File: config.mk
export PLATFORM = ihp-sg13g2
export DESIGN_NAME = bin2bcd_seq
export DESIGN_NICKNAME = d
export VERILOG_FILES = /design/src/rtl/bin2bcd_pkg.sv /design/src/rtl/bin2bcd_seq_add3.sv /design/src/rtl/bin2bcd_seq.sv
export SDC_FILE = /design/constraint.sdc
export NUM_CORES = 1
export LEC_CHECK = 0
export BUFFER_PORTS_ARGS = -buffer_cell sg13g2_buf_2
export CORE_UTILIZATION = 44
export CTS_CLUSTER_DIAMETER = 50
export DETAILED_ROUTE_END_ITERATION = 10
export PLACE_DENSITY = 0.72
export SYNTH_ARGS = -nofsm -noshare
export SYNTH_HDL_FRONTEND = slang
export SYNTH_SLANG_ARGS = --single-unit
File: constraint.sdc
create_clock -name clk -period 1.1 [get_ports clk]
set_input_delay 0.11 -clock clk [delete_from_list [all_inputs] [get_ports clk]]
set_output_delay 0.11 -clock clk [all_outputs]
set_load 0.05 [all_outputs]
File: src/rtl/bin2bcd_pkg.sv
// Shared types and constants for the sequential binary-to-BCD converter.
package bin2bcd_pkg;

  typedef enum logic [1:0] {IDLE, SHIFT, DONE} state_t;

  localparam int unsigned DIGIT_W = 4;

  // Active-high segments in gfedcba order, index 9 first so SEG_LUT[d] is digit d.
  localparam logic [9:0][6:0] SEG_LUT = {
    7'h6F, 7'h7F, 7'h07, 7'h7D, 7'h6D, 7'h66, 7'h4F, 7'h5B, 7'h06, 7'h3F
  };

  // Non-decimal codes never occur in a converted result; they map to blank.
  function automatic logic [6:0] seg7(input logic [3:0] d);
    return (d > 4'd9) ? 7'b0 : SEG_LUT[d];
  endfunction

endpackage

File: src/rtl/bin2bcd_seq_add3.sv
// Double-dabble correction cell: adds 3 to a BCD digit of 5 or more so the
// following left shift carries correctly into the next decade.
module bcd_add3 (
  input  logic [3:0] digit,
  output logic [3:0] adjusted
);

  assign adjusted = (digit >= 4'd5) ? digit + 4'd3 : digit;

endmodule

File: src/rtl/bin2bcd_seq.sv
// Sequential binary-to-BCD converter, one shift-add-3 iteration per clock.
// Started by a rising edge on in_valid; bcd is updated together with a
// one-cycle done pulse. Optional 7-segment output under BIN2BCD_SEG_EN.
module bin2bcd_seq
  import bin2bcd_pkg::*;
#(
  parameter int WIDTH  = 8,
  parameter int DIGITS = 3
) (
  input  logic                       clk,
  input  logic                       rst,
  input  logic                       in_valid,
  input  logic [WIDTH-1:0]           bin,
  output logic                       busy,
  output logic                       done,
  output logic [$clog2(WIDTH+1)-1:0] count,
  output logic [4*DIGITS-1:0]        bcd
`ifdef BIN2BCD_SEG_EN
  ,
  output logic [7*DIGITS-1:0]        seg
`endif
);

  localparam int CW  = $clog2(WIDTH + 1);
  localparam int DW  = DIGIT_W * DIGITS;
  localparam int SRW = DW + WIDTH;
  localparam logic [CW-1:0] LAST = CW'(WIDTH - 1);

  state_t         state;
  logic           prev;
  logic           start;
  logic [SRW-1:0] sr;
  logic [DW-1:0]  adj;

  assign start = in_valid & ~prev;

  for (genvar g = 0; g < DIGITS; g++) begin : g_add3
    bcd_add3 u_add3 (
      .digit    (sr[WIDTH + g*DIGIT_W +: DIGIT_W]),
      .adjusted (adj[g*DIGIT_W +: DIGIT_W])
    );
  end

`ifdef BIN2BCD_SEG_EN
  logic [7*DIGITS-1:0] seg_nxt;

  // Encode the finished digit field, blanking zeros above the first non-zero digit.
  always_comb begin
    logic        blank;
    logic [3:0]  d;
    int unsigned idx;
    seg_nxt = '0;
    blank   = 1'b1;
    d       = '0;
    idx     = 0;
    for (int unsigned k = 0; k < DIGITS; k++) begin
      idx = DIGITS - 1 - k;
      d   = sr[WIDTH + idx*DIGIT_W +: DIGIT_W];
      if (d != 4'd0 || idx == 0) blank = 1'b0;
      seg_nxt[idx*7 +: 7] = blank ? 7'b0 : seg7(d);
    end
  end
`endif

  // Control FSM, edge detector, shift register and registered outputs.
  always_ff @(posedge clk or posedge rst) begin
    if (rst) begin
      state <= IDLE;
      prev  <= 1'b0;
      sr    <= '0;
      count <= '0;
      busy  <= 1'b0;
      done  <= 1'b0;
      bcd   <= '0;
`ifdef BIN2BCD_SEG_EN
      seg   <= '0;
`endif
    end else begin
      prev <= in_valid;
      done <= 1'b0;
      case (state)
        IDLE: begin
          if (start) begin
            sr    <= {{DW{1'b0}}, bin};
            count <= '0;
            busy  <= 1'b1;
            state <= SHIFT;
          end
        end
        SHIFT: begin
          // Correction is applied to the digit field before the shift, as one step.
          sr    <= {adj, sr[WIDTH-1:0]} << 1;
          count <= count + CW'(1);
          if (count == LAST) state <= DONE;
        end
        DONE: begin
          bcd   <= sr[SRW-1 -: DW];
`ifdef BIN2BCD_SEG_EN
          seg   <= seg_nxt;
`endif
          done  <= 1'b1;
          busy  <= 1'b0;
          state <= IDLE;
        end
        default: state <= IDLE;
      endcase
    end
  end

endmodule
### Word-level counts from Yosys, hierarchy flattened

Cells that the tools add are included.

* flip-flop bits (word level): 41
* output and inout port bits: 18

* $add $sub $neg: 4
* order comparisons: 3
* equality and inequality tests: 5
* mux-type cells: 13
* bitwise gates (word level): 2
* reduce and logical (&&, ||, !) cells: 6

Operator list (number)
* one-hot mux 20 bit (2 select lines): 1
* two-way mux 20 bit: 1
* >= comparator 4 x 3 -> 1 bit, second input constant: 3
* two-way mux 4 bit: 3
* adder 4 x 2 -> 4 bit, second input constant: 2
* one-hot mux 4 bit (2 select lines): 1
* AND reduction 2 bit: 3
* adder 4 x 1 -> 4 bit, second input constant: 1
* == test 4 x 3 -> 1 bit, second input constant: 1
* two-way mux 2 bit: 2
* != test 2 bit, second input constant: 2
* one-hot mux 2 bit (2 select lines): 1
* nonzero test 2 bit: 2
* adder 3 x 2 -> 3 bit, second input constant: 1
* two-way mux 3 bit: 1
* == test 2 x 1 -> 1 bit, second input constant: 1
* == test 2 bit, second input constant: 1
* logical NOT 2 bit: 1
* two-way mux 1 bit: 2
* one-hot mux 1 bit (2 select lines): 1
* AND 1 bit: 1
* inverter 1 bit: 1

### Longest topological paths before layout

Gate-level depths: netlist of run 1.

* depth after elaboration: 4
* depth in mapped cells: 6
* depth with buffers taken out: 4

### By module

Synthesis of run 1 repeated with hierarchy kept, for this count alone.

* cell total of the unflattened synthesis: 182
* area total of the unflattened synthesis: 3537.4 um^2

By module, submodules not included
* bin2bcd_seq: instances 1, cells each 143, area an instance 3107.5 um^2, sequential area each 2008.5 um^2
* bcd_add3: instances 3, cells each 13, area an instance 143.3 um^2, sequential area each 0.0 um^2

### Worst setup path before layout of run 1

OpenSTA, ideal clock, no wires.

* kind: register to register
* start: register count[1]
* end: register count[3]
* arrival: 754 ps
* setup slack: 226 ps
* stages on the path, launching flop included: 4
* buffers on the path: 0
* period minus slack after synthesis: 874 ps
* cell sequence: dfrbpq_1 -> nand3_1 -> a21o_1 -> a21o_1

* word-level cells in the longest chain between the ends: 2

Ends and longest elaborated chain
* from (decl): RTL line bin2bcd_seq.sv:16 `output logic [$clog2(WIDTH+1)-1:0] count,`
* from (signal assigned): RTL line bin2bcd_seq.sv:93 `count <= count + CW'(1);`
* adder 4 x 1 -> 4 bit: RTL line bin2bcd_seq.sv:93
* one-hot mux 4 bit (2 select lines): RTL line bin2bcd_seq.sv:81 `case (state)`

No other way between the ends.
A chain may end at the register's enable or synchronous reset.

### Final worst setup path of run 1

* start: input port in_valid
* end: register sr[7]

* word-level cells in the longest chain between the ends: 3

Ends and longest elaborated chain
* from (decl): RTL line bin2bcd_seq.sv:12 `input logic in_valid,`
* AND 1 bit: RTL line bin2bcd_seq.sv:35 `assign start = in_valid & ~prev;`
* != test 2 bit (no source line)
* AND reduction 2 bit (no source line)
* to (signal assigned): RTL line bin2bcd_seq.sv:84 `sr <= {{DW{1'b0}}, bin};`
* to (signal assigned): RTL line bin2bcd_seq.sv:92 `sr <= {adj, sr[WIDTH-1:0]} << 1;`
* to (decl): RTL line bin2bcd_seq.sv:32 `logic [SRW-1:0] sr;`

No other way between the ends.

==> results of run 1 <==
## cells by family (layout without fill, tap and decap cells)
group	count (synthesis)	in the layout	share of synthesized area
flops	41	41	0.594
xor+xnor	2	2	0.00858
compound gates	34	34	0.0971
buf+inv	13	73	0.0515
simple gates	43	43	0.104
mux	27	27	0.145
## cell usage after synthesis (2+ instances only)
cell type,count
sg13g2_o21ai_1,17
sg13g2_a21oi_1,9
sg13g2_or2_1,2
sg13g2_inv_1,7
sg13g2_mux2_1,27
sg13g2_buf_4,3
sg13g2_nor3_1,4
sg13g2_xor2_1,2
sg13g2_dfrbpq_1,41
sg13g2_nand3_1,4
sg13g2_a21o_1,3
sg13g2_nand2b_1,4
sg13g2_nand2_1,15
sg13g2_nor2_1,11
sg13g2_a22oi_1,5
sg13g2_buf_8,2
## flip-flops by register name, indices dropped and copies added, names as in the netlist
name   flops
prev       1
bcd       12
sr        20
state      2
busy       1
done       1
count      4
## stage by stage
step | setup TNS [ps] | worst slack [ps] | instances
CTS | 0 | 15.5 | 216
detailed placement | 0 | 126 | 199
finish | 0 | 35.4 | 220
floorplan | 0 | 67.8 | 160
global placement | 0 | 149 | 199
global route | -8.13 | -8.13 | 220
## power groups by stage
stage	combinational [mW]	clock, mW	sequential, mW
4_1_cts	1.73	0.671	3.16
3_5_place_dp	1.71	0	3.18
6_report	1.78	0.653	3.14
5_1_grt	1.94	0.735	3.21
3_3_place_gp	1.69	0	3.16
2_1_floorplan	1.06	0	3.47
## layout make-up
class	count	area, um^2	share of cell area
Sequential cell	41	2010	0.508
Multi-Input combinational cell	106	1200	0.303
Timing Repair Buffer	50	541	0.137
Clock buffer	9	131	0.0330
Clock inverter	7	38.1	0.00963
Inverter	7	38.1	0.00963
## layer usage
metal	part of all wire	vias to the layer above
Metal3	0.43	20
Metal2	0.55	530
Metal1	-	701
Metal5	0	-
Metal4	0.029	0
## worst min-delay path by stage
stage	from	endpoint	slack, ps	cells past startpoint
floorplan	in_valid	prev$_DFF_PP0_	140	0
global placement	in_valid	prev$_DFF_PP0_	210	1
detailed placement	in_valid	prev$_DFF_PP0_	210	1
CTS	bin[0]	sr[0]$_DFFE_PP0P_	50	3
global route	bin[0]	sr[0]$_DFFE_PP0P_	40	3
finish	bin[0]	sr[0]$_DFFE_PP0P_	60	3
## what timing repair did
action                                 CTS  global route
gates resized for setup                  0             1
endpoints found under the hold margin    1             0
setup endpoints to repair                0             5
hold buffers                             1             0
setup buffers                            0             4
## critical path: cells and delay by family
kind                   cells  cell delay (ps)
buffers and inverters      4              680
AND/OR/NAND/NOR            1               80
multiplexers               1              160
AO/OA/AOI/OAI              1              140
==> tab_implementation.tex, run 1 <==
\begin{tabular}{lr}
\hline
Metric & Value \\
\hline
\multicolumn{2}{l}{\textbf{Timing}} \\
\quad Final cycle utilization of the critical path & 0.968 \\
\quad Slew @ Worst Pin & 266 ps \\
\quad Post-layout min period & 1060 ps \\
\quad Number of endpoints with negative hold slack in the final report & 0 \\
\quad Final number of max-transition violations & 0 \\
\quad Number of max-fanout violations in the final report & 0 \\
\quad Worst-case headroom to the max-slew limit & 0.894 \\
\quad Fmax & 939 MHz \\
\quad Endpoints failing setup & 0 \\
\quad Final hold slack & 56.1 ps \\
\quad Max Clock Skew & 6.20 ps \\
\multicolumn{2}{l}{\textbf{Final layout}} \\
\quad Most common library cell in the layout ignoring fill and taps & sg13g2\_dfrbpq\_1 \\
\quad Share of post-route cells with drive strength above 1 & 0.227 \\
\quad Area added between synthesis and finish & 17.0\% \\
\quad Fill count & 399 \\
\quad Commonest non-fill, non-tap cells in the layout & sg13g2\_dfrbpq\_1, sg13g2\_buf\_2, sg13g2\_mux2\_1 \\
\quad Utilization after layout & 0.544 \\
\quad Post-route standard cell area excluding fillers & 3960 um\^{}2 \\
\quad Final antenna diode count & 0 \\
\quad Nets & 226 \\
\multicolumn{2}{l}{\textbf{Pwr}} \\
\quad Worst voltage drop across the vdd grid & 6170 uV \\
\quad Combinational fraction of design power & 0.319 \\
\quad Proportion of total power due to net switching & 0.289 \\
\quad Final total power & 5.58 mW \\
\quad P\_sw & 1.61 mW \\
\quad Relative contribution of the clock network to total power & 0.117 \\
\quad Cell leakage power & 231 nW \\
\quad Share of total power in sequential cells & 0.564 \\
\quad Power density relative to cell area & 1410 nW/um\^{}2 \\
\quad Internal power contribution & 3.97 mW \\
\multicolumn{2}{l}{\textbf{Status}} \\
\quad Result of the run & completed \\
\multicolumn{2}{l}{\textbf{Placement}} \\
\quad HPWL after detailed placement & 3570 um \\
\quad Area after detailed placement & 3720 um\^{}2 \\
\quad Routability cong. & 0.489 \\
\quad Number of buffers added on ports & 28 \\
\multicolumn{2}{l}{\textbf{Floorplan}} \\
\quad Die area & 15000 um\^{}2 \\
\quad Tapcell Cnt & 0 \\
\quad Total core area & 7260 um\^{}2 \\
\quad Starting Density & 0.466 \\
\quad Vertical die dimension & 123 um \\
\quad Die X-Extent & 123 um \\
\quad Number of I/O pins & 29 \\
\quad Placement Rows & 22 \\
\multicolumn{2}{l}{\textbf{Drt}} \\
\quad DR WL Metal3 & 2120 um \\
\quad Wire length after detailed routing & 4990 um \\
\quad Via count normalized by instance count & 5.69 \\
\quad Post-detailed-route count of antenna-violating nets & 0 \\
\quad Metal4 Wirelength & 146 um \\
\quad WL per Instance & 22.7 um \\
\quad Pre-antenna DRT Iters & 4 \\
\quad Count of routing violations after the opening detailed-route iteration & 71 \\
\quad Drc violations & 0 \\
\quad Routed Metal2 length & 2720 um \\
\quad Total via count in the routed design & 1251 \\
\multicolumn{2}{l}{\textbf{Clocking}} \\
\quad CTS HTree Levels & 3 \\
\quad Root Buffer Master & sg13g2\_buf\_4 \\
\quad Clock latency at the later pin of the worst-skew pair & 220 ps \\
\quad Worst-path clk slew & 40 ps \\
\quad TritonCTS clock tree & done \\
\quad Clock Tree Buf Depth & 2 \\
\quad CTS sink count & 41 \\
\quad Cts bufs inserted & 9 \\
\multicolumn{2}{l}{\textbf{Logic synthesis}} \\
\quad Register area share after synthesis & 0.594 \\
\quad Count of state elements after synthesis & 41 \\
\quad Net count after synthesis & 171 \\
\quad Syn. warnings & 1 \\
\quad Total standard cell area after synthesis & 3380 um\^{}2 \\
\quad Yosys cell types & 20 \\
\quad Instance count of the mapped netlist & 160 \\
\quad Main flop type after synthesis & sg13g2\_dfrbpq\_1 \\
\quad Leading area contributor after synthesis & sg13g2\_dfrbpq\_1 \\
\quad Share of Yosys cell area claimed by the top area cell type & 0.594 \\
\quad Largest cells by area after synthesis & sg13g2\_dfrbpq\_1, sg13g2\_mux2\_1, sg13g2\_o21ai\_1 \\
\quad Post-synthesis average cell area & 21.1 um\^{}2 \\
\multicolumn{2}{l}{\textbf{Critical path}} \\
\quad Crit Reg-Reg Startpoint & state[1]\$\_DFFE\_PP0P\_ \\
\quad Category of the worst setup path capture point & flip-flop \\
\quad End of the worst register-to-register path & sr[11]\$\_DFFE\_PP0P\_ \\
\quad Critical Path Sink & sr[7]\$\_DFFE\_PP0P\_ \\
\quad Startpoint kind of the worst setup timing path & primary input \\
\quad Critical path's largest stage delay & 360 ps \\
\quad Number of cells traversed by the worst register-to-register path & 6 \\
\quad Worst-case register-to-register setup slack & 110 ps \\
\quad Critical Setup Path Class & primary input to flip-flop \\
\quad CP startpoint & in\_valid \\
\quad Critical Path AT & 1170 ps \\
\quad Critical path data required time & 1200 ps \\
\quad Largest driver fanout on the critical path & 4 \\
\quad Worst-path cell chain & dlygate4sd3\_1 > buf\_2 > nor2b\_2 > o21ai\_1 > buf\_4 > buf\_1 > mux2\_1 \\
\quad Slowest cell on crit path & sg13g2\_dlygate4sd3\_1 \\
\multicolumn{2}{l}{\textbf{Hold path}} \\
\quad HP Class & primary input to flip-flop \\
\multicolumn{2}{l}{\textbf{Global route}} \\
\quad Initial antenna violation count & 0 \\
\quad Grt Metal2 use & 0.116 \\
\quad Total track usage & 0.0481 \\
\quad Largest net degree at the start of global routing & 9 \\
\quad Number of global-route vias before repair & 1332 \\
\quad Layer carrying the most global-route usage & Metal2 \\
\quad Global-route congestion overflow total & 0 \\
\quad Wire length of the first global-routing pass & 8090 um \\
\quad GR Metal4 Demand/Resource & 0.00184 \\
\quad Metal3 track demand over resource & 0.0791 \\
\multicolumn{2}{l}{\textbf{Run}} \\
\quad MaxCap Viol Count & 0 \\
\hline
\end{tabular}
No activity file was read; power rests on OpenSTA's default activity.
==> run 2: changes to the inputs <==
--- a/config.mk
+++ b/config.mk
@@ -9,7 +9,8 @@
 export CORE_UTILIZATION = 44
 export CTS_CLUSTER_DIAMETER = 50
 export DETAILED_ROUTE_END_ITERATION = 10
-export PLACE_DENSITY = 0.72
+export PLACE_DENSITY = 0.66
+export RECOVER_POWER = 25
 export SYNTH_ARGS = -nofsm -noshare
 export SYNTH_HDL_FRONTEND = slang
 export SYNTH_SLANG_ARGS = --single-unit
==> tab_implementation.tex, run 2 (synthesis gave the netlist of run 1 again) <==
\begin{tabular}{lr}
\hline
Metric & Value \\
\hline
\multicolumn{2}{l}{\textbf{Final layout}} \\
\quad Final antenna diode count & 0 (unchanged) \\
\quad Largest registers & sr: 20 flops, bcd: 12 flops, count: 4 flops \\
\quad Largest reg by FF count & sr \\
\quad Commonest non-fill, non-tap cells in the layout & sg13g2\_dfrbpq\_1, sg13g2\_buf\_2, sg13g2\_mux2\_1 \\
\quad Max reg flops & 20 (unchanged) \\
\quad Most common library cell in the layout ignoring fill and taps & sg13g2\_dfrbpq\_1 \\
\quad Area taken by multi-input logic gates & 1200 um\^{}2 (unchanged) \\
\quad Utilization after layout & 0.526 (-0.0182) \\
\quad Area of all sequential standard cells & 2010 um\^{}2 (unchanged) \\
\quad Final std cells w/o fill & 216 (-1.8\%) \\
\quad Nets & 222 (-1.8\%) \\
\quad Area added between synthesis and finish & 13.0\% \\
\quad Share of post-route cells with drive strength above 1 & 0.204 (-0.0236) \\
\quad Fill count & 407 (+2.0\%) \\
\multicolumn{2}{l}{\textbf{Critical path}} \\
\quad Startpoint kind of the worst setup timing path & flip-flop \\
\quad Largest driver fanout on the critical path & 8 (+4) \\
\quad Critical path data required time & 1210 ps (about the same) \\
\quad Critical Setup Path Class & flip-flop to flip-flop \\
\quad Critical Path AT & 1090 ps (-80 ps) \\
\quad Category of the worst setup path capture point & flip-flop \\
\multicolumn{2}{l}{\textbf{Clocking}} \\
\quad Worst-path clk slew & 50 ps (about the same) \\
\quad Clock latency at the later pin of the worst-skew pair & 230 ps (about the same) \\
\quad Cts bufs inserted & 9 (unchanged) \\
\quad CTS sink count & 41 (unchanged) \\
\quad CTS HTree Levels & 3 (unchanged) \\
\quad Root Buffer Master & sg13g2\_buf\_4 \\
\quad Clock Tree Buf Depth & 2 (unchanged) \\
\quad Number of setup buffers added after CTS & 0 (unchanged) \\
\quad TritonCTS clock tree & done \\
\multicolumn{2}{l}{\textbf{Floorplan}} \\
\quad Starting Density & 0.466 (unchanged) \\
\quad Die X-Extent & 123 um (unchanged) \\
\quad Die area & 15000 um\^{}2 (unchanged) \\
\quad Number of I/O pins & 29 (unchanged) \\
\quad Vertical die dimension & 123 um (unchanged) \\
\quad Placement Rows & 22 (unchanged) \\
\quad Total core area & 7260 um\^{}2 (unchanged) \\
\quad Tapcell Cnt & 0 (unchanged) \\
\multicolumn{2}{l}{\textbf{Pwr}} \\
\quad Combinational fraction of design power & 0.310 (-0.009) \\
\quad Relative contribution of the clock network to total power & 0.120 (+0.003) \\
\quad Proportion of total power due to net switching & 0.296 (+0.00737) \\
\quad Cell leakage power & 235 nW (+1.9\%) \\
\quad Power density relative to cell area & 1450 nW/um\^{}2 (+2.5\%) \\
\quad Final total power & 5.53 mW (-0.89\%) \\
\quad Internal power contribution & 3.89 mW (-1.9\%) \\
\quad Share of total power in sequential cells & 0.570 (+0.006) \\
\quad Worst voltage drop across the vdd grid & 12600 uV (+100\%) \\
\quad P\_sw & 1.64 mW (+1.6\%) \\
\multicolumn{2}{l}{\textbf{Drt}} \\
\quad Total via count in the routed design & 1268 (+1.4\%) \\
\quad Post-detailed-route count of antenna-violating nets & 0 (unchanged) \\
\quad Pre-antenna DRT Iters & 4 (unchanged) \\
\quad Via count normalized by instance count & 5.87 (+3.2\%) \\
\quad Wire length after detailed routing & 5280 um (+5.8\%) \\
\quad Drc violations & 0 (unchanged) \\
\quad WL per Instance & 24.4 um (+7.8\%) \\
\quad Count of routing violations after the opening detailed-route iteration & 66 (-7.0\%) \\
\multicolumn{2}{l}{\textbf{Run}} \\
\quad MaxCap Viol Count & 0 (unchanged) \\
\multicolumn{2}{l}{\textbf{Timing}} \\
\quad Fmax & 1020 MHz (+8.2\%) \\
\quad Unrepaired setup endpoints after global routing & false \\
\quad Slew @ Worst Pin & 231 ps (-34.6 ps) \\
\quad Endpoints failing setup & 0 (unchanged) \\
\quad Setup Total Neg Slack & 0 ps (unchanged) \\
\quad Max Clock Skew & 4.99 ps (-1.21 ps) \\
\quad Post-layout min period & 984 ps (-80.8 ps) \\
\quad Final number of max-transition violations & 0 (unchanged) \\
\quad Number of max-fanout violations in the final report & 0 (unchanged) \\
\quad Worst-case headroom to the max-slew limit & 0.908 (+0.0138) \\
\quad Final cycle utilization of the critical path & 0.894 (-0.0735) \\
\quad Number of endpoints with negative hold slack in the final report & 0 (unchanged) \\
\multicolumn{2}{l}{\textbf{Global route}} \\
\quad Largest net degree at the start of global routing & 9 (unchanged) \\
\quad Number of global-route vias before repair & 1350 (+1.4\%) \\
\quad Wire length of the first global-routing pass & 8510 um (+5.3\%) \\
\quad Initial antenna violation count & 0 (unchanged) \\
\quad Total track usage & 0.0507 (+0.00258) \\
\quad Global-route congestion overflow total & 0 (unchanged) \\
\multicolumn{2}{l}{\textbf{Status}} \\
\quad Result of the run & completed \\
\multicolumn{2}{l}{\textbf{Placement}} \\
\quad Cell Count Post-Placement & 199 (unchanged) \\
\quad HPWL after detailed placement & 4010 um (+12\%) \\
\quad Number of buffers added on ports & 28 (unchanged) \\
\quad Routability cong. & 0.486 (-0.67\%) \\
\multicolumn{2}{l}{\textbf{Hold path}} \\
\quad HP Class & primary input to flip-flop \\
\hline
\end{tabular}
[run 2: cell count changes in the layout (fill, tap and decap cells not counted), sizes merged]
| cell | before | now |
|---|---|---|
| buf | 58 | 54 |
[run 2: layout make-up]
class | count | share of cell area
clock buffers | 9 | 0.0342
flip-flops and latches | 41 | 0.525
repair buffers | 46 | 0.107
inverters | 7 | 0.00997
multi-input cells | 106 | 0.314
clock inverters | 7 | 0.00997
[run 2: final timing paths]
path	startpoint	end	slack, ps	cells after the start
min in group asynchronous	rst	prev$_DFF_PP0_	220	2
setup reg to reg	state[1]$_DFFE_PP0P_	sr[19]$_DFFE_PP0P_	120	6
hold reg to reg	sr[0]$_DFFE_PP0P_	sr[0]$_DFFE_PP0P_	290	2
max in group asynchronous	rst	sr[16]$_DFFE_PP0P_	400	4
hold / removal	bin[0]	sr[0]$_DFFE_PP0P_	50	3
setup / recovery	state[1]$_DFFE_PP0P_	sr[19]$_DFFE_PP0P_	120	6
[run 2: worst max-delay path: stages (launching register included)]
cell and delay, ps:
sg13g2_dfrbpq_1 230, sg13g2_nand2b_1 120, sg13g2_buf_2 130, sg13g2_buf_2 130, sg13g2_nor3_1 130, sg13g2_o21ai_1 80, sg13g2_nand2_1 40
[run 2: timing repair]
action	in CTS	in global routing
gates resized for setup	0	0
endpoints found under the hold margin	1	0
hold buffers	1	0
[run 2: metal layers]
layer / track usage / share of wire / routed length (um) / vias up
Metal5: 0 / 0 / 0 / -
Metal4: 0 / 0.019 / 102 / 0
Metal3: 0.0758 / 0.42 / 2190 / 23
Metal2: 0.135 / 0.57 / 2980 / 549
Metal1: - / - / - / 696
[run 2: per-stage QoR]
stage,worst slack [ps],hold WS [ps],cell area (um^2)
floorplan,67.8,142,3380
global placement,148,207,3660
detailed placement,115,208,3660
CTS,105,43.6,3840
global route,19.7,35.1,3820
finish,116,52.6,3820
[run 2: power by group through the flow]
stage	sequential, mW	clock (mW)	combinational (mW)
floorplan	3.47	0	1.06
finish	3.15	0.662	1.72
global placement	3.15	0	1.66
global route	3.21	0.745	1.88
CTS	3.16	0.686	1.73
detailed placement	3.18	0	1.72
==> run 3: changes to the inputs <==
==> constraint.sdc (replaced) <==
create_clock -name clk -period 1.2 [get_ports clk]
set_input_delay 0.12 -clock clk [delete_from_list [all_inputs] [get_ports clk]]
set_output_delay 0.12 -clock clk [all_outputs]
set_load 0.05 [all_outputs]
==> tab_implementation.tex, run 3 (synthesis gave the netlist of run 1 again) <==
\begin{tabular}{lr}
\hline
Metric & Value \\
\hline
\multicolumn{2}{l}{\textbf{Timing}} \\
\quad Setup Total Neg Slack & 0 ps (unchanged) \\
\quad Final cycle utilization of the critical path & 0.931 \\
\quad Number of endpoints with negative hold slack in the final report & 0 (unchanged) \\
\quad Max Clock Skew & 2.28 ps (-2.71 ps) \\
\quad Final number of max-transition violations & 0 (unchanged) \\
\quad Post-layout min period & 1120 ps \\
\quad Unrepaired setup endpoints after global routing & false \\
\quad Worst-case headroom to the max-slew limit & 0.909 (+0.00178) \\
\quad Endpoints failing setup & 0 (unchanged) \\
\quad Fmax & 895 MHz \\
\quad Setup ws final & 83.0 ps (-33.3 ps) \\
\quad Slew @ Worst Pin & 227 ps (-4.46 ps) \\
\quad Number of max-fanout violations in the final report & 0 (unchanged) \\
\multicolumn{2}{l}{\textbf{Critical path}} \\
\quad End of the worst register-to-register path & sr[6]\$\_DFFE\_PP0P\_ \\
\quad Critical Setup Path Class & primary input to flip-flop \\
\quad Worst-path cell chain & dlygate4sd3\_1 > buf\_1 > nor2b\_2 > o21ai\_1 > buf\_1 > buf\_2 > o21ai\_1 > nand2\_1 \\
\quad Count of buffer and inverter cells on the critical path & 4 (+2) \\
\quad Critical path data required time & 1310 ps (+100 ps) \\
\quad Cell family contributing the most delay on the critical path & buffers and inverters \\
\quad Largest driver fanout on the critical path & 8 (unchanged) \\
\quad Crit Reg-Reg Startpoint & state[1]\$\_DFFE\_PP0P\_ \\
\quad Logic depth of the worst setup path including buffers & 8 (+2) \\
\quad Critical Path AT & 1230 ps (+140 ps) \\
\quad Critical path's largest stage delay & 350 ps (+120 ps) \\
\quad Critical Path Sink & sr[15]\$\_DFFE\_PP0P\_ \\
\quad CP startpoint & in\_valid \\
\quad Slowest cell on crit path & sg13g2\_dlygate4sd3\_1 \\
\quad Category of the worst setup path capture point & flip-flop \\
\quad Worst-case register-to-register setup slack & 190 ps (+70 ps) \\
\quad Number of cells traversed by the worst register-to-register path & 4 (-2) \\
\quad Startpoint kind of the worst setup timing path & primary input \\
\multicolumn{2}{l}{\textbf{Placement}} \\
\quad Number of buffers added on ports & 28 (unchanged) \\
\quad Area after detailed placement & 3650 um\^{}2 (-0.30\%) \\
\quad HPWL after detailed placement & 3920 um (-2.4\%) \\
\quad Cell Count Post-Placement & 198 (-0.50\%) \\
\quad Routability cong. & 0.486 (about the same) \\
\quad Dpl ws & 165 ps (+50.2 ps) \\
\multicolumn{2}{l}{\textbf{Global route}} \\
\quad Total track usage & 0.0510 (+0.000331) \\
\quad Global-route congestion overflow total & 0 (unchanged) \\
\quad Initial antenna violation count & 0 (unchanged) \\
\quad Largest net degree at the start of global routing & 9 (unchanged) \\
\quad Number of global-route vias before repair & 1372 (+1.6\%) \\
\quad Wire length of the first global-routing pass & 8570 um (+0.68\%) \\
\multicolumn{2}{l}{\textbf{Floorplan}} \\
\quad Number of I/O pins & 29 (unchanged) \\
\quad Placement Rows & 22 (unchanged) \\
\quad Vertical die dimension & 123 um (unchanged) \\
\quad Die X-Extent & 123 um (unchanged) \\
\quad Tapcell Cnt & 0 (unchanged) \\
\quad Total core area & 7260 um\^{}2 (unchanged) \\
\quad Die area & 15000 um\^{}2 (unchanged) \\
\quad Starting Density & 0.466 (unchanged) \\
\multicolumn{2}{l}{\textbf{Clocking}} \\
\quad TritonCTS clock tree & done \\
\quad Root Buffer Master & sg13g2\_buf\_4 \\
\quad Cts bufs inserted & 9 (unchanged) \\
\quad Worst-path clk slew & 40 ps (about the same) \\
\quad CTS HTree Levels & 3 (unchanged) \\
\quad CTS sink count & 41 (unchanged) \\
\quad Clock Tree Buf Depth & 2 (unchanged) \\
\quad Clock latency at the later pin of the worst-skew pair & 230 ps (about the same) \\
\multicolumn{2}{l}{\textbf{Final layout}} \\
\quad Largest registers & sr: 20 flops, bcd: 12 flops, count: 4 flops \\
\quad Fill count & 419 (+2.9\%) \\
\quad Area taken by multi-input logic gates & 1200 um\^{}2 (unchanged) \\
\quad Post-route standard cell area excluding fillers & 3810 um\^{}2 (-0.38\%) \\
\quad Commonest non-fill, non-tap cells in the layout & sg13g2\_dfrbpq\_1, sg13g2\_buf\_2, sg13g2\_mux2\_1 \\
\quad Area of all sequential standard cells & 2010 um\^{}2 (unchanged) \\
\quad Utilization after layout & 0.524 (-0.00200) \\
\quad Share of post-route cells with drive strength above 1 & 0.200 (-0.00370) \\
\quad Final std cells w/o fill & 215 (-0.46\%) \\
\quad Largest reg by FF count & sr \\
\quad Area added between synthesis and finish & 12.6\% \\
\quad Nets & 221 (-0.45\%) \\
\quad Max reg flops & 20 (unchanged) \\
\quad Final antenna diode count & 0 (unchanged) \\
\quad Most common library cell in the layout ignoring fill and taps & sg13g2\_dfrbpq\_1 \\
\multicolumn{2}{l}{\textbf{Hold path}} \\
\quad Cell depth of the worst min-delay path & 3 (unchanged) \\
\quad HP Class & primary input to flip-flop \\
\multicolumn{2}{l}{\textbf{Pwr}} \\
\quad Power density relative to cell area & 1330 nW/um\^{}2 (-8.1\%) \\
\quad Cell leakage power & 232 nW (-1.3\%) \\
\quad Worst voltage drop across the vdd grid & 5900 uV (-53\%) \\
\multicolumn{2}{l}{\textbf{Drt}} \\
\quad Drc violations & 0 (unchanged) \\
\quad WL per Instance & 24.3 um (-0.75\%) \\
\quad Total via count in the routed design & 1283 (+1.2\%) \\
\quad Via count normalized by instance count & 5.97 (+1.7\%) \\
\quad Post-detailed-route count of antenna-violating nets & 0 (unchanged) \\
\quad Count of routing violations after the opening detailed-route iteration & 89 (+35\%) \\
\quad Wire length after detailed routing & 5220 um (-1.2\%) \\
\quad Pre-antenna DRT Iters & 4 (unchanged) \\
\multicolumn{2}{l}{\textbf{Status}} \\
\quad Result of the run & completed \\
\multicolumn{2}{l}{\textbf{Run}} \\
\quad MaxCap Viol Count & 0 (unchanged) \\
\hline
\end{tabular}
-- run 3: changes by cell type in the layout (fill, tap and decap cells not counted) --
cell	before	now
sg13g2_buf_4	10	9
-- run 3: worst min-delay path by stage --
stage | start | end
global placement | in_valid | prev$_DFF_PP0_
floorplan | in_valid | prev$_DFF_PP0_
detailed placement | in_valid | prev$_DFF_PP0_
CTS | bin[0] | sr[0]$_DFFE_PP0P_
global route | bin[0] | sr[0]$_DFFE_PP0P_
finish | bin[0] | sr[0]$_DFFE_PP0P_
-- run 3: power by group --
| group | internal (mW) | total (mW) | switching, mW |
|---|---|---|---|
| registers | 2.58 | 2.89 | 0.301 |
| logic | 0.688 | 1.56 | 0.874 |
| clock network | 0.293 | 0.611 | 0.318 |
| total | 3.56 | 5.06 | 1.49 |
-- run 3: metal layers --
metal	GRT usage	wire length [um]
Metal3	0.0726	2100
Metal2	0.137	2950
Metal4	0.00338	165
Metal5	0	0
-- run 3: timing repair --
action / CTS / global route
setup endpoints to repair: 0 / 3
hold buffers: 1 / 0
setup buffers: 0 / 0
gates resized for setup: 0 / 1
endpoints found under the hold margin: 1 / 0
-- run 3: worst min-delay path: cells and delay by family --
kind / cells / cell delay [ps]
buffers and inverters: 1 / 60
AND/OR/NAND/NOR: 1 / 40
AO/OA/AOI/OAI: 1 / 50
-- run 3: cell type report --
cell class                      count  share of cell area
Sequential cell                    41               0.527
Multi-Input combinational cell    106               0.315
Timing Repair Buffer               45               0.103
Clock buffer                        9              0.0343
Clock inverter                      7              0.0100
Inverter                            7              0.0100
-- run 3: stage by stage --
stage,hold WS (ps),power [mW]
after floorplan,152,4.15
after global placement,217,4.40
final,69.4,5.06
after detailed placement,220,4.48
after global routing,44.4,5.33
after CTS,64.3,5.10
